**config.mk**
```make
export PLATFORM = asap7
export DESIGN_NAME = muldiv_sched_flat
export DESIGN_NICKNAME = d
export VERILOG_FILES = /design/src/rtl/muldiv_sched_if.sv /design/src/rtl/muldiv_sched.sv /design/src/flat_wrapper.sv
export SDC_FILE = /design/constraint.sdc
export NUM_CORES = 1
export LEC_CHECK = 0
export BUFFER_PORTS_ARGS = -buffer_cell BUFx2_ASAP7_75t_R
export CAP_MARGIN = 20
export CORE_UTILIZATION = 47
export CORNER = BC
export DETAILED_ROUTE_END_ITERATION = 10
export HOLD_SLACK_MARGIN = 15.0
export PLACE_DENSITY = 0.86
export SLEW_MARGIN = 20
export SYNTH_ARGS = -nofsm -noshare
export SYNTH_HDL_FRONTEND = slang
export SYNTH_SLANG_ARGS = --single-unit
```
**constraint.sdc**
```tcl
# times in ps, capacitances in fF
create_clock -name clk -period 280 [get_ports clk]
set_input_delay 28 -clock clk [delete_from_list [all_inputs] [get_ports clk]]
set_output_delay 28 -clock clk [all_outputs]
set_load 10 [all_outputs]
```
**src/rtl/muldiv_sched_if.sv**
```systemverilog
// Request/response handshake between the execute stage and the M-extension sequencer.
// The execute stage is the master; muldiv_sched is the slave.
interface muldiv_sched_if;
   logic        req_valid;
   logic        req_ready;
   logic [2:0]  req_op;
   logic        req_word;
   logic [63:0] req_a;
   logic [63:0] req_b;
   logic        resp_valid;
   logic        resp_ready;
   logic [63:0] resp_data;
   logic        resp_err;

   modport master (
      output req_valid, req_op, req_word, req_a, req_b, resp_ready,
      input  req_ready, resp_valid, resp_data, resp_err
   );

   modport slave (
      input  req_valid, req_op, req_word, req_a, req_b, resp_ready,
      output req_ready, resp_valid, resp_data, resp_err
   );
endinterface

```
**src/rtl/muldiv_sched.sv**
```systemverilog
// Sequencer between execute and the shared iterative multiplier/divider: prepares operands,
// resolves divide corner cases locally, waits for the unit and folds its result.
module muldiv_sched #(
   parameter int MAX_CYCLES = 80,
   parameter int LAT_W      = 8
) (
   input  logic             clk,
   input  logic             reset,
   input  logic             flush,
   muldiv_sched_if.slave    bus,
   output logic             stall,
   output logic             mul_start,
   input  logic             mul_done,
   input  logic [63:0]      mul_result,
   output logic             div_start,
   output logic             div_signed,
   input  logic             div_done,
   input  logic [63:0]      div_quot,
   input  logic [63:0]      div_rem,
   output logic [63:0]      unit_a,
   output logic [63:0]      unit_b,
   output logic             unit_kill,
   output logic [LAT_W-1:0] last_lat
);

   localparam logic [2:0]  OP_MUL   = 3'd0;
   localparam logic [2:0]  OP_DIV   = 3'd1;
   localparam logic [2:0]  OP_DIVU  = 3'd2;
   localparam logic [2:0]  OP_REM   = 3'd3;
   localparam logic [2:0]  OP_REMU  = 3'd4;
   localparam int          CNT_W    = $clog2(MAX_CYCLES + 1);
   localparam longint      LAT_MAX  = (64'sd1 <<< LAT_W) - 64'sd1;
   localparam logic [63:0] ALL_ONES = {64{1'b1}};
   localparam logic [63:0] MIN_D    = 64'h8000_0000_0000_0000;
   localparam logic [63:0] MIN_W    = 64'hFFFF_FFFF_8000_0000;

   typedef enum logic [1:0] {S_IDLE, S_WAIT, S_DONE} state_t;

   state_t           state, state_nxt;
   logic [2:0]       op_q;
   logic             word_q;
   logic [CNT_W-1:0] cnt;

   logic             in_div, in_signed, in_rem, in_rsvd;
   logic [63:0]      prep_a, prep_b, fast_raw, unit_raw;
   logic             div_by_zero, overflow, fast_hit, sel_done;
   logic             accept, take, timeout;

   function automatic logic [63:0] fold(input logic word, input logic [63:0] r);
      return word ? {{32{r[31]}}, r[31:0]} : r;
   endfunction

   assign in_div    = bus.req_op inside {OP_DIV, OP_DIVU, OP_REM, OP_REMU};
   assign in_signed = bus.req_op inside {OP_DIV, OP_REM};
   assign in_rem    = bus.req_op inside {OP_REM, OP_REMU};
   assign in_rsvd   = bus.req_op > OP_REMU;

   // NOTE: every always_comb output gets a default first so no path can infer a latch.
   always_comb begin
      prep_a = bus.req_a;
      prep_b = bus.req_b;
      if (bus.req_word && in_div) begin
         if (in_signed) begin
            prep_a = {{32{bus.req_a[31]}}, bus.req_a[31:0]};
            prep_b = {{32{bus.req_b[31]}}, bus.req_b[31:0]};
         end else begin
            prep_a = {32'd0, bus.req_a[31:0]};
            prep_b = {32'd0, bus.req_b[31:0]};
         end
      end
   end

   // Divide-by-zero and signed overflow have architecturally fixed answers; no unit needed.
   assign div_by_zero = in_div && (prep_b == 64'd0);
   assign overflow    = in_signed && (prep_a == (bus.req_word ? MIN_W : MIN_D)) &&
                        (prep_b == ALL_ONES);
   assign fast_hit    = div_by_zero || overflow;
   assign fast_raw    = in_rem ? (div_by_zero ? prep_a : 64'd0)
                               : (div_by_zero ? ALL_ONES : prep_a);

   assign unit_raw = (op_q == OP_MUL) ? mul_result
                   : ((op_q inside {OP_REM, OP_REMU}) ? div_rem : div_quot);
   assign sel_done = (op_q == OP_MUL) ? mul_done : div_done;

   assign bus.req_ready  = (state == S_IDLE) && !flush;
   assign bus.resp_valid = (state == S_DONE);
   assign stall          = bus.req_valid && !((state == S_DONE) && bus.resp_ready);

   // NOTE: sequential state uses non-blocking assignments so every flop samples pre-edge values.
   always_ff @(posedge clk) begin
      if (reset) state <= S_IDLE;
      else       state <= state_nxt;
   end

   always_comb begin
      state_nxt = state;
      accept    = 1'b0;
      take      = 1'b0;
      timeout   = 1'b0;
      case (state)
         S_IDLE: begin
            if (bus.req_valid && bus.req_ready) begin
               accept    = 1'b1;
               state_nxt = (in_rsvd || fast_hit) ? S_DONE : S_WAIT;
            end
         end
         S_WAIT: begin
            // The unit cannot answer in the cycle it is started, so cnt == 1 masks done.
            if ((cnt != CNT_W'(1)) && sel_done) begin
               take      = 1'b1;
               state_nxt = S_DONE;
            end else if (cnt == CNT_W'(MAX_CYCLES)) begin
               timeout   = 1'b1;
               state_nxt = S_DONE;
            end
         end
         S_DONE: begin
            if (bus.resp_ready) state_nxt = S_IDLE;
         end
         default: state_nxt = S_IDLE;
      endcase
      if (flush) begin
         state_nxt = S_IDLE;
         take      = 1'b0;
         timeout   = 1'b0;
      end
   end

   always_ff @(posedge clk) begin
      if (reset) begin
         op_q          <= 3'd0;
         word_q        <= 1'b0;
         cnt           <= '0;
         unit_a        <= 64'd0;
         unit_b        <= 64'd0;
         div_signed    <= 1'b0;
         mul_start     <= 1'b0;
         div_start     <= 1'b0;
         unit_kill     <= 1'b0;
         bus.resp_data <= 64'd0;
         bus.resp_err  <= 1'b0;
         last_lat      <= '0;
      end else begin
         mul_start <= accept && !in_rsvd && !fast_hit && (bus.req_op == OP_MUL);
         div_start <= accept && in_div && !fast_hit;
         unit_kill <= (state == S_WAIT) && (flush || timeout);

         if (accept) begin
            op_q          <= bus.req_op;
            word_q        <= bus.req_word;
            unit_a        <= prep_a;
            unit_b        <= prep_b;
            div_signed    <= in_signed;
            cnt           <= CNT_W'(1);
            bus.resp_err  <= 1'b0;
            bus.resp_data <= in_rsvd ? 64'd0 : fold(bus.req_word, fast_raw);
         end else if ((state == S_WAIT) && (state_nxt == S_WAIT)) begin
            cnt <= cnt + CNT_W'(1);
         end

         if (take) begin
            bus.resp_data <= fold(word_q, unit_raw);
            last_lat      <= (longint'(cnt) > LAT_MAX) ? {LAT_W{1'b1}} : LAT_W'(cnt);
         end

         if (timeout) begin
            bus.resp_data <= ALL_ONES;
            bus.resp_err  <= 1'b1;
         end
      end
   end

endmodule

```
**src/flat_wrapper.sv**
```systemverilog
// flat-port wrapper written by rule: the top's interface ports become plain ports
module muldiv_sched_flat 
#(
   parameter int MAX_CYCLES = 80,
   parameter int LAT_W      = 8
)
  (clk, reset, flush, stall, mul_start, mul_done, mul_result, div_start, div_signed, div_done, div_quot, div_rem, unit_a, unit_b, unit_kill, last_lat, bus_req_valid, bus_req_op, bus_req_word, bus_req_a, bus_req_b, bus_resp_ready, bus_req_ready, bus_resp_valid, bus_resp_data, bus_resp_err);
  muldiv_sched_if bus_i ();
  input  logic clk;
  input  logic reset;
  input  logic flush;
  output logic stall;
  output logic mul_start;
  input  logic mul_done;
  input  logic [63:0] mul_result;
  output logic div_start;
  output logic div_signed;
  input  logic div_done;
  input  logic [63:0] div_quot;
  input  logic [63:0] div_rem;
  output logic [63:0] unit_a;
  output logic [63:0] unit_b;
  output logic unit_kill;
  output logic [LAT_W-1:0] last_lat;
  input wire logic [$bits(bus_i.req_valid)-1:0] bus_req_valid;
  input wire logic [$bits(bus_i.req_op)-1:0] bus_req_op;
  input wire logic [$bits(bus_i.req_word)-1:0] bus_req_word;
  input wire logic [$bits(bus_i.req_a)-1:0] bus_req_a;
  input wire logic [$bits(bus_i.req_b)-1:0] bus_req_b;
  input wire logic [$bits(bus_i.resp_ready)-1:0] bus_resp_ready;
  output wire logic [$bits(bus_i.req_ready)-1:0] bus_req_ready;
  output wire logic [$bits(bus_i.resp_valid)-1:0] bus_resp_valid;
  output wire logic [$bits(bus_i.resp_data)-1:0] bus_resp_data;
  output wire logic [$bits(bus_i.resp_err)-1:0] bus_resp_err;
  assign bus_i.req_valid = bus_req_valid;
  assign bus_i.req_op = bus_req_op;
  assign bus_i.req_word = bus_req_word;
  assign bus_i.req_a = bus_req_a;
  assign bus_i.req_b = bus_req_b;
  assign bus_i.resp_ready = bus_resp_ready;
  assign bus_req_ready = bus_i.req_ready;
  assign bus_resp_valid = bus_i.resp_valid;
  assign bus_resp_data = bus_i.resp_data;
  assign bus_resp_err = bus_i.resp_err;
  muldiv_sched #(.MAX_CYCLES(MAX_CYCLES), .LAT_W(LAT_W)) u_core (.clk(clk), .reset(reset), .flush(flush), .bus(bus_i), .stall(stall), .mul_start(mul_start), .mul_done(mul_done), .mul_result(mul_result), .div_start(div_start), .div_signed(div_signed), .div_done(div_done), .div_quot(div_quot), .div_rem(div_rem), .unit_a(unit_a), .unit_b(unit_b), .unit_kill(unit_kill), .last_lat(last_lat));
endmodule
```
==> run metrics, run 1 <==
status finished with violations; failing checks setup timing; worst reg-to-reg path cell count 10; Hold Path Class in -> reg; Total GRT Usage 0.174; DP Worst Slack -0.367 ps; Lkg Pwr 0.188 uW; IO Port Bufs between 500 and 600; Fmax about 3500 MHz; CTS tree done; final worst slack -5.84 ps; max cap viols 0; Final Max Slew Viols 0; Rows 75; DR vias/cell between 7 and 8; clk_skew 6.00 ps; Avg Cell Area, Syn 0.120 sq um; slew margin rel. 0.558; Synth Net Count 1987; Die ar. 509 sq um; Layout area overhead 47.1%; die height 22.6 microns; # clock sinks 217; M2 wire length 2.31 mm; placed cell area 240 sq um; root buf cell BUFx4; Arr. time, crit path 347 ps; post-layout minimum cycle time 286 ps; cell count after synthesis 1656; largest family of logic cells by synthesized area compound AO/OA/AOI/OAI gates; Setup CP Type reg -> reg; gpl congestion a little under 0.6; largest net degree at the start of global routing 76; Final Instance Count excl. Fillers between 2000 and 3000; r2r startpoint u_core.op_q[1]$_SDFFE_PP0P_; Initial Utilization 0.479; most frequent cells in the layout 1148 x BUFx2, 296 x INVx1, 214 x DFFHQNx1; Top-Level Pins 539; vias in the first global route 19949; RSZ-0062 raised after global routing yes; total clock buffers created by CTS 26; Clock transition at path regs about 13 ps; H-tree depth 1; Compound-Gate Fraction of Synth Area 0.325; M3 Wirelength 4.12 mm; Final nets 3094; Critical Path RT 342 ps; Worst Setup End Kind flip-flop; insertion delay to the later sink of the worst-skew pair 76 ps; post-synthesis xor/xnor area fraction 0.00242; hold path start bus_req_a[0]; first-pass GRT wire length around 11 mm; Final ANT Viol Nets 0; Worst VDD drop 0.00536 V; Yosys reg bits 217; Reg-to-Reg End u_core.bus.resp_data[24]$_SDFFE_PP0P_; DP Wirelength between 5 and 6 mm; final setup violation count 24; drt initial violations 710; Simple-Gate Fraction of Synth Area 0.192; clock buffer depth 3; FFs w/ async S/R, synth 0; Post-route DRC 0; register-to-register path setup slack -6 ps; Synth Warn # 1; GR Overflow Total 0; Final Cycle Share 1.02; Mapped Area 199 sq um; share of layout cells above drive strength 1 0.617; hold path endpoint u_core.unit_a[0]$_SDFFE_PP0P_; final hold viol count 0; Min-Delay Path Depth 5; core area about 420 sq um; synth unique cells 35; M4 wire length around 1.4 mm; register area share after synthesis 0.318; Main synth FF type DFFHQNx1; Die X 22.6 microns; CP max FO 8; final wirelength between 8 and 9 mm; DP Cell Count 2265; slew of the pin with the lowest slew margin between 100 and 150 ps; commonest non-fill, non-tap cell in the layout BUFx2; PD cells 12900 nW/um^2; CP Launch Type flip-flop; post-synthesis adder-cell area fraction 0.0383; Final Instance Area 292 sq um; diodes inserted 0; DR pass1 iterations 6; wire per inst 2.88 microns; Via Count approximately 23000
-- critical path, cell delays in order, from the launching register on --
cell	delay, ps
DFFHQNx1	48
INVx1	13
OR3x2	38
NAND2x2	29
BUFx2	31
BUFx3	17
AOI211x1	14
OR3x1	24
BUFx2	15
OA211x2	25
AOI211x1	11
-- cell usage after synthesis, types with 6 or more instances --
cell | instances | area (sq um)
AOI221x1 | 27 | 5.51
MAJx2 | 58 | 7.61
OR3x1 | 41 | 3.59
AO221x1 | 13 | 1.90
OA211x2 | 180 | 21.0
OR5x1 | 9 | 1.05
OAI21x1 | 33 | 3.85
NOR2x1 | 45 | 3.94
OA21x2 | 62 | 6.33
OR2x2 | 98 | 8.57
NAND2x1 | 65 | 5.69
AND5x1 | 10 | 1.17
OR4x1 | 26 | 2.65
BUFx2 | 143 | 10.4
AND4x1 | 21 | 2.14
AND3x1 | 80 | 7.00
AO21x1 | 92 | 8.05
OA31x2 | 6 | 1.31
DFFHQNx1 | 217 | 63.3
AND2x2 | 14 | 1.22
BUFx6f | 6 | 0.875
INVx1 | 299 | 13.1
AOI211x1 | 89 | 15.6
-- registers in the layout, summed over array words and instances, names as in the netlist, 2 cells and up --
name and flops:
u_core.last_lat 7, u_core.unit_b 64, u_core.cnt 7, u_core.bus.resp_data 64, u_core.unit_a 64, u_core.state 2, u_core.op_q 3
-- final cells by class --
class	instances	area, sq um
Fill cell	1527	123
Clock buffer	45	6.58
Tie cell	1	0.0437
Multi-Input combinational cell	988	111
Timing Repair Buffer	1230	93.8
Inverter	299	13.1
Tap cell	150	4.37
Sequential cell	217	63.3
-- worst max path at each step --
stage	from	to	slack [ps]	cells after the start
6_report	u_core.op_q[1]$_SDFFE_PP0P_	u_core.bus.resp_data[24]$_SDFFE_PP0P_	-6	10
5_1_grt	u_core.op_q[1]$_SDFFE_PP0P_	u_core.bus.resp_data[44]$_SDFFE_PP0P_	-12	9
4_1_cts	u_core.op_q[2]$_SDFFE_PP0P_	u_core.bus.resp_data[48]$_SDFFE_PP0P_	3	9
3_5_place_dp	bus_req_b[8]	u_core.bus.resp_data[46]$_SDFFE_PP0P_	-0.4	10
3_3_place_gp	bus_req_b[18]	u_core.bus.resp_data[45]$_SDFFE_PP0P_	4	10
2_1_floorplan	u_core.cnt[3]$_SDFFE_PP0P_	u_core.bus.resp_data[11]$_SDFFE_PP0P_	10	9
-- kinds of logic (layout without fill, tap and decap cells) --
| logic type | after synthesis | in the layout |
|---|---|---|
| AOI/OAI and AO/OA | 511 | 511 |
| xor gates and xnor gates | 3 | 3 |
| adders and majority gates | 58 | 58 |
| buffers and inverters | 450 | 1574 |
| DFF | 217 | 217 |
| other | 1 | 1 |
| and+or+nand+nor | 416 | 416 |
-- metal layers --
| metal | vias up | share of wire | GRT usage |
|---|---|---|---|
| M7 | - | 0.00036 | 0 |
| M6 | 2 | 0.00095 | 0 |
| M5 | 12 | 0.070 | 0.0637 |
| M4 | 553 | 0.17 | 0.0738 |
| M3 | 2725 | 0.49 | 0.360 |
| M2 | 11557 | 0.27 | 0.353 |
| M1 | 7957 | - | - |
-- through the flow --
step	hold slack (ps)	utilization	power [uW]	TNS, ps
4_1_cts	-1.12	0.674	3650	0
5_1_grt	14.5	0.704	3830	-117
6_report	15.2	0.704	3780	-65.9
3_5_place_dp	40.0	0.576	2520	-0.596
3_3_place_gp	40.2	0.576	2510	0
2_1_floorplan	33.9	-	2210	0
-- where the power goes --
group          leakage [uW]  internal, uW  total [uW]  switching, uW
Combinational         0.147           623        1430            810
Clock               0.00551           581        1030            447
Sequential           0.0354          1270        1320           42.2
Total                 0.188          2480        3780           1300
-- what timing repair did --
action	in CTS	in global routing
pin swaps	0	11
hold buffers	464	136
gates cloned	0	4
setup endpoints to repair	27	47
setup buffers	0	16
resized for setup	3	17
hold endpoints to repair	203	111
Note: power is estimated with default switching activity, not from simulation.
==> run 2: changes to the inputs <==
- CORE_UTILIZATION: 47 -> 30
- PLACE_DENSITY: 0.86 -> 0.62
==> run 2 against run 1 <==
Compared with the run above:
- the run now ends clean
- design area decreased by 5.3%
- global-route usage down 6.2 points
- worst hold slack improved by 1.9 ps
- critical path depth up 1
- largest power group unchanged
- wire length is 10% lower
- first-iteration DRC count down 44%
- non-clock buffer count fell by 229
- die area up 51%
- total power shrank 4.4%
- clock-buffer cell count fell by 24
- largest cell class unchanged
- worst setup slack improved by 14 ps
- via count fell by 12%
==> run metrics, run 2 (synthesis results as in run 1) <==
Via Count 19957 (-12%); wire per inst 2.74 microns (-5.0%); IO Port Bufs 537 (unchanged); Setup CP Type reg -> reg; worst reg-to-reg path cell count 11 (+1); Final ANT Viol Nets 0 (unchanged); register-to-register path setup slack 8 ps (+14 ps); Final Max Slew Viols 0 (unchanged); Fmax 3680 MHz (+5.2%); DR vias/cell 7.21 (-7.4%); Top-Level Pins 539 (unchanged); drt initial violations 398 (-44%); max cap viols 0 (unchanged); Design Power 3610 uW (-4.4%); final setup violation count 0 (-100%); Rows 95 (+27%); M4 wire length 899 microns (-36%); die height 27.7 microns (+23%); Clock transition at path regs 17 ps (+5 ps); Initial Utilization 0.302 (-0.177); slew margin rel. 0.275 (-0.283); biggest regs u_core.bus.resp_data x64, u_core.unit_a x64, u_core.unit_b x64; Hold Path Class in -> reg; clk_skew 7.40 ps (+1.41 ps); Lkg Pwr 0.175 uW (-7.1%); post-layout minimum cycle time 272 ps (-14.2 ps); Worst path max stage delay 49 ps (about the same); Final nets 2853 (-7.8%); DR pass1 iterations 4 (-2); Worst VDD drop 0.00479 V (-11%); GR Overflow Total 0 (unchanged); # clock sinks 217 (unchanged); status finished clean; Die X 27.7 microns (+23%); Die ar. 770 sq um (+51%); CP max FO 11 (+3); commonest non-fill, non-tap cell in the layout BUFx2; Worst Setup End Kind flip-flop; Arr. time, crit path 322 ps (-25 ps); final hold viol count 0 (unchanged); CP Launch Type flip-flop; M3 Wirelength 3.46 mm (-16%); gpl congestion 0.615 (+4.2%); final hold slack 17.1 ps (+1.92 ps); final wirelength 7.57 mm (-10%); first-pass GRT wire length 10.8 mm (-3.5%); Min-Delay Path Depth 5 (unchanged); PD cells 13000 nW/um^2 (+0.96%); total clock buffers created by CTS 14 (-46%); clock buffer depth 3 (unchanged); slowest CP cell DFFHQNx1; root buf cell BUFx8; hold path endpoint u_core.unit_a[53]$_SDFFE_PP0P_; diodes inserted 0 (unchanged); crit path cell chain INVx1, OR3x1, BUFx6f, NAND2x2, BUFx12f, AOI211x1, OR3x1, BUFx2, OA211x2, BUFx2, AOI211x1; RSZ-0062 raised after global routing yes; largest net degree at the start of global routing 87 (+14%); slew of the pin with the lowest slew margin 232 ps (+90.6 ps); insertion delay to the later sink of the worst-skew pair 65 ps (-11 ps); Layout area overhead 39.3%; hold path start bus_req_a[53]; share of layout cells above drive strength 1 0.575 (-0.0411); Final Cycle Share 0.970 (-0.0508); M2 wire length 2.83 mm (+23%); vias in the first global route 18713 (-6.2%); Post-route DRC 0 (unchanged); DP Wirelength 5.72 mm (+14%); r2r startpoint u_core.op_q[0]$_SDFFE_PP0P_; CTS tree done; H-tree depth 1 (unchanged); Critical Path RT 330 ps (-11 ps); most frequent cells in the layout 893 x BUFx2, 298 x INVx1, 217 x DFFHQNx1; Reg-to-Reg End u_core.bus.resp_data[17]$_SDFFE_PP0P_; Total GRT Usage 0.112 (-0.0622); core area 659 sq um (+59%)
## run 2: cell types whose count changed in the layout (fill, tap and decap cells not counted), moves of 4 or more
| cell | before | now |
|---|---|---|
| BUFx2 | 1148 | 893 |
| BUFx8 | 23 | 3 |
| BUFx16f | 1 | 13 |
| BUFx3 | 63 | 72 |
| BUFx6f | 23 | 27 |
## run 2: power breakdown
group / internal [uW] / switching, uW / leakage (uW)
combinational: 568 / 765 / 0.134
sequential: 1270 / 36.8 / 0.0352
clock: 514 / 455 / 0.00528
total: 2350 / 1260 / 0.175
## run 2: critical path: cells and delay by family, from the launching register on
| kind | cells | cell delay [ps] |
|---|---|---|
| buffers and inverters | 5 | 78 |
| AND/OR/NAND/NOR | 3 | 70 |
| AO/OA/AOI/OAI | 3 | 52 |
| flip-flops | 1 | 49 |
## run 2: what timing repair did
item	in CTS	in global routing
setup endpoints to repair	27	45
resized for setup	0	10
hold buffers	353	3
cloned	0	3
endpoints found under the hold margin	176	3
pin swaps	1	11
setup buffers	1	3
## run 2: worst max path at each step
stage | cells after the start | slack, ps | end | start
2_1_floorplan | 9 | 10 | u_core.bus.resp_data[11]$_SDFFE_PP0P_ | u_core.cnt[3]$_SDFFE_PP0P_
3_5_place_dp | 10 | -6 | u_core.bus.resp_data[8]$_SDFFE_PP0P_ | bus_req_b[18]
4_1_cts | 10 | 6 | u_core.bus.resp_data[47]$_SDFFE_PP0P_ | u_core.op_q[1]$_SDFFE_PP0P_
5_1_grt | 10 | -1 | u_core.bus.resp_data[20]$_SDFFE_PP0P_ | u_core.op_q[0]$_SDFFE_PP0P_
6_report | 11 | 8 | u_core.bus.resp_data[17]$_SDFFE_PP0P_ | u_core.op_q[0]$_SDFFE_PP0P_
3_3_place_gp | 10 | -4 | u_core.bus.resp_data[7]$_SDFFE_PP0P_ | bus_req_b[18]
## run 2: per-layer routing
layer / track usage / vias to the layer above / part of all wire
M7: 0 / - / 0
M4: 0.0382 / 333 / 0.12
M1: - / 7466 / -
M6: 0 / 0 / 0
M2: 0.259 / 10592 / 0.37
M5: 0.0303 / 2 / 0.050
M3: 0.220 / 1564 / 0.46
## run 2: final cells by class
type,instances,area [sq um]
tie cells,1,0.0437
clock buffers,21,5.19
flip-flops and latches,217,63.3
repair buffers,1001,76.9
inverters,299,13.1
clock inverters,3,0.306
well taps,238,6.94
multi-input cells,988,111
fillers,3130,382
## run 2: metrics by stage
stage / cell area [sq um] / cells / setup slack (ps) / TNS (ps) / util
2_1_floorplan: 199 / 1656 / 9.98 / 0 / -
3_3_place_gp: 244 / 2380 / -4.19 / -37.3 / 0.370
3_5_place_dp: 244 / 2380 / -5.94 / -60.8 / 0.370
4_1_cts: 275 / 2758 / 5.78 / 0 / 0.418
5_1_grt: 277 / 2768 / -0.980 / -1.93 / 0.420
6_report: 277 / 2768 / 8.39 / 0 / 0.420
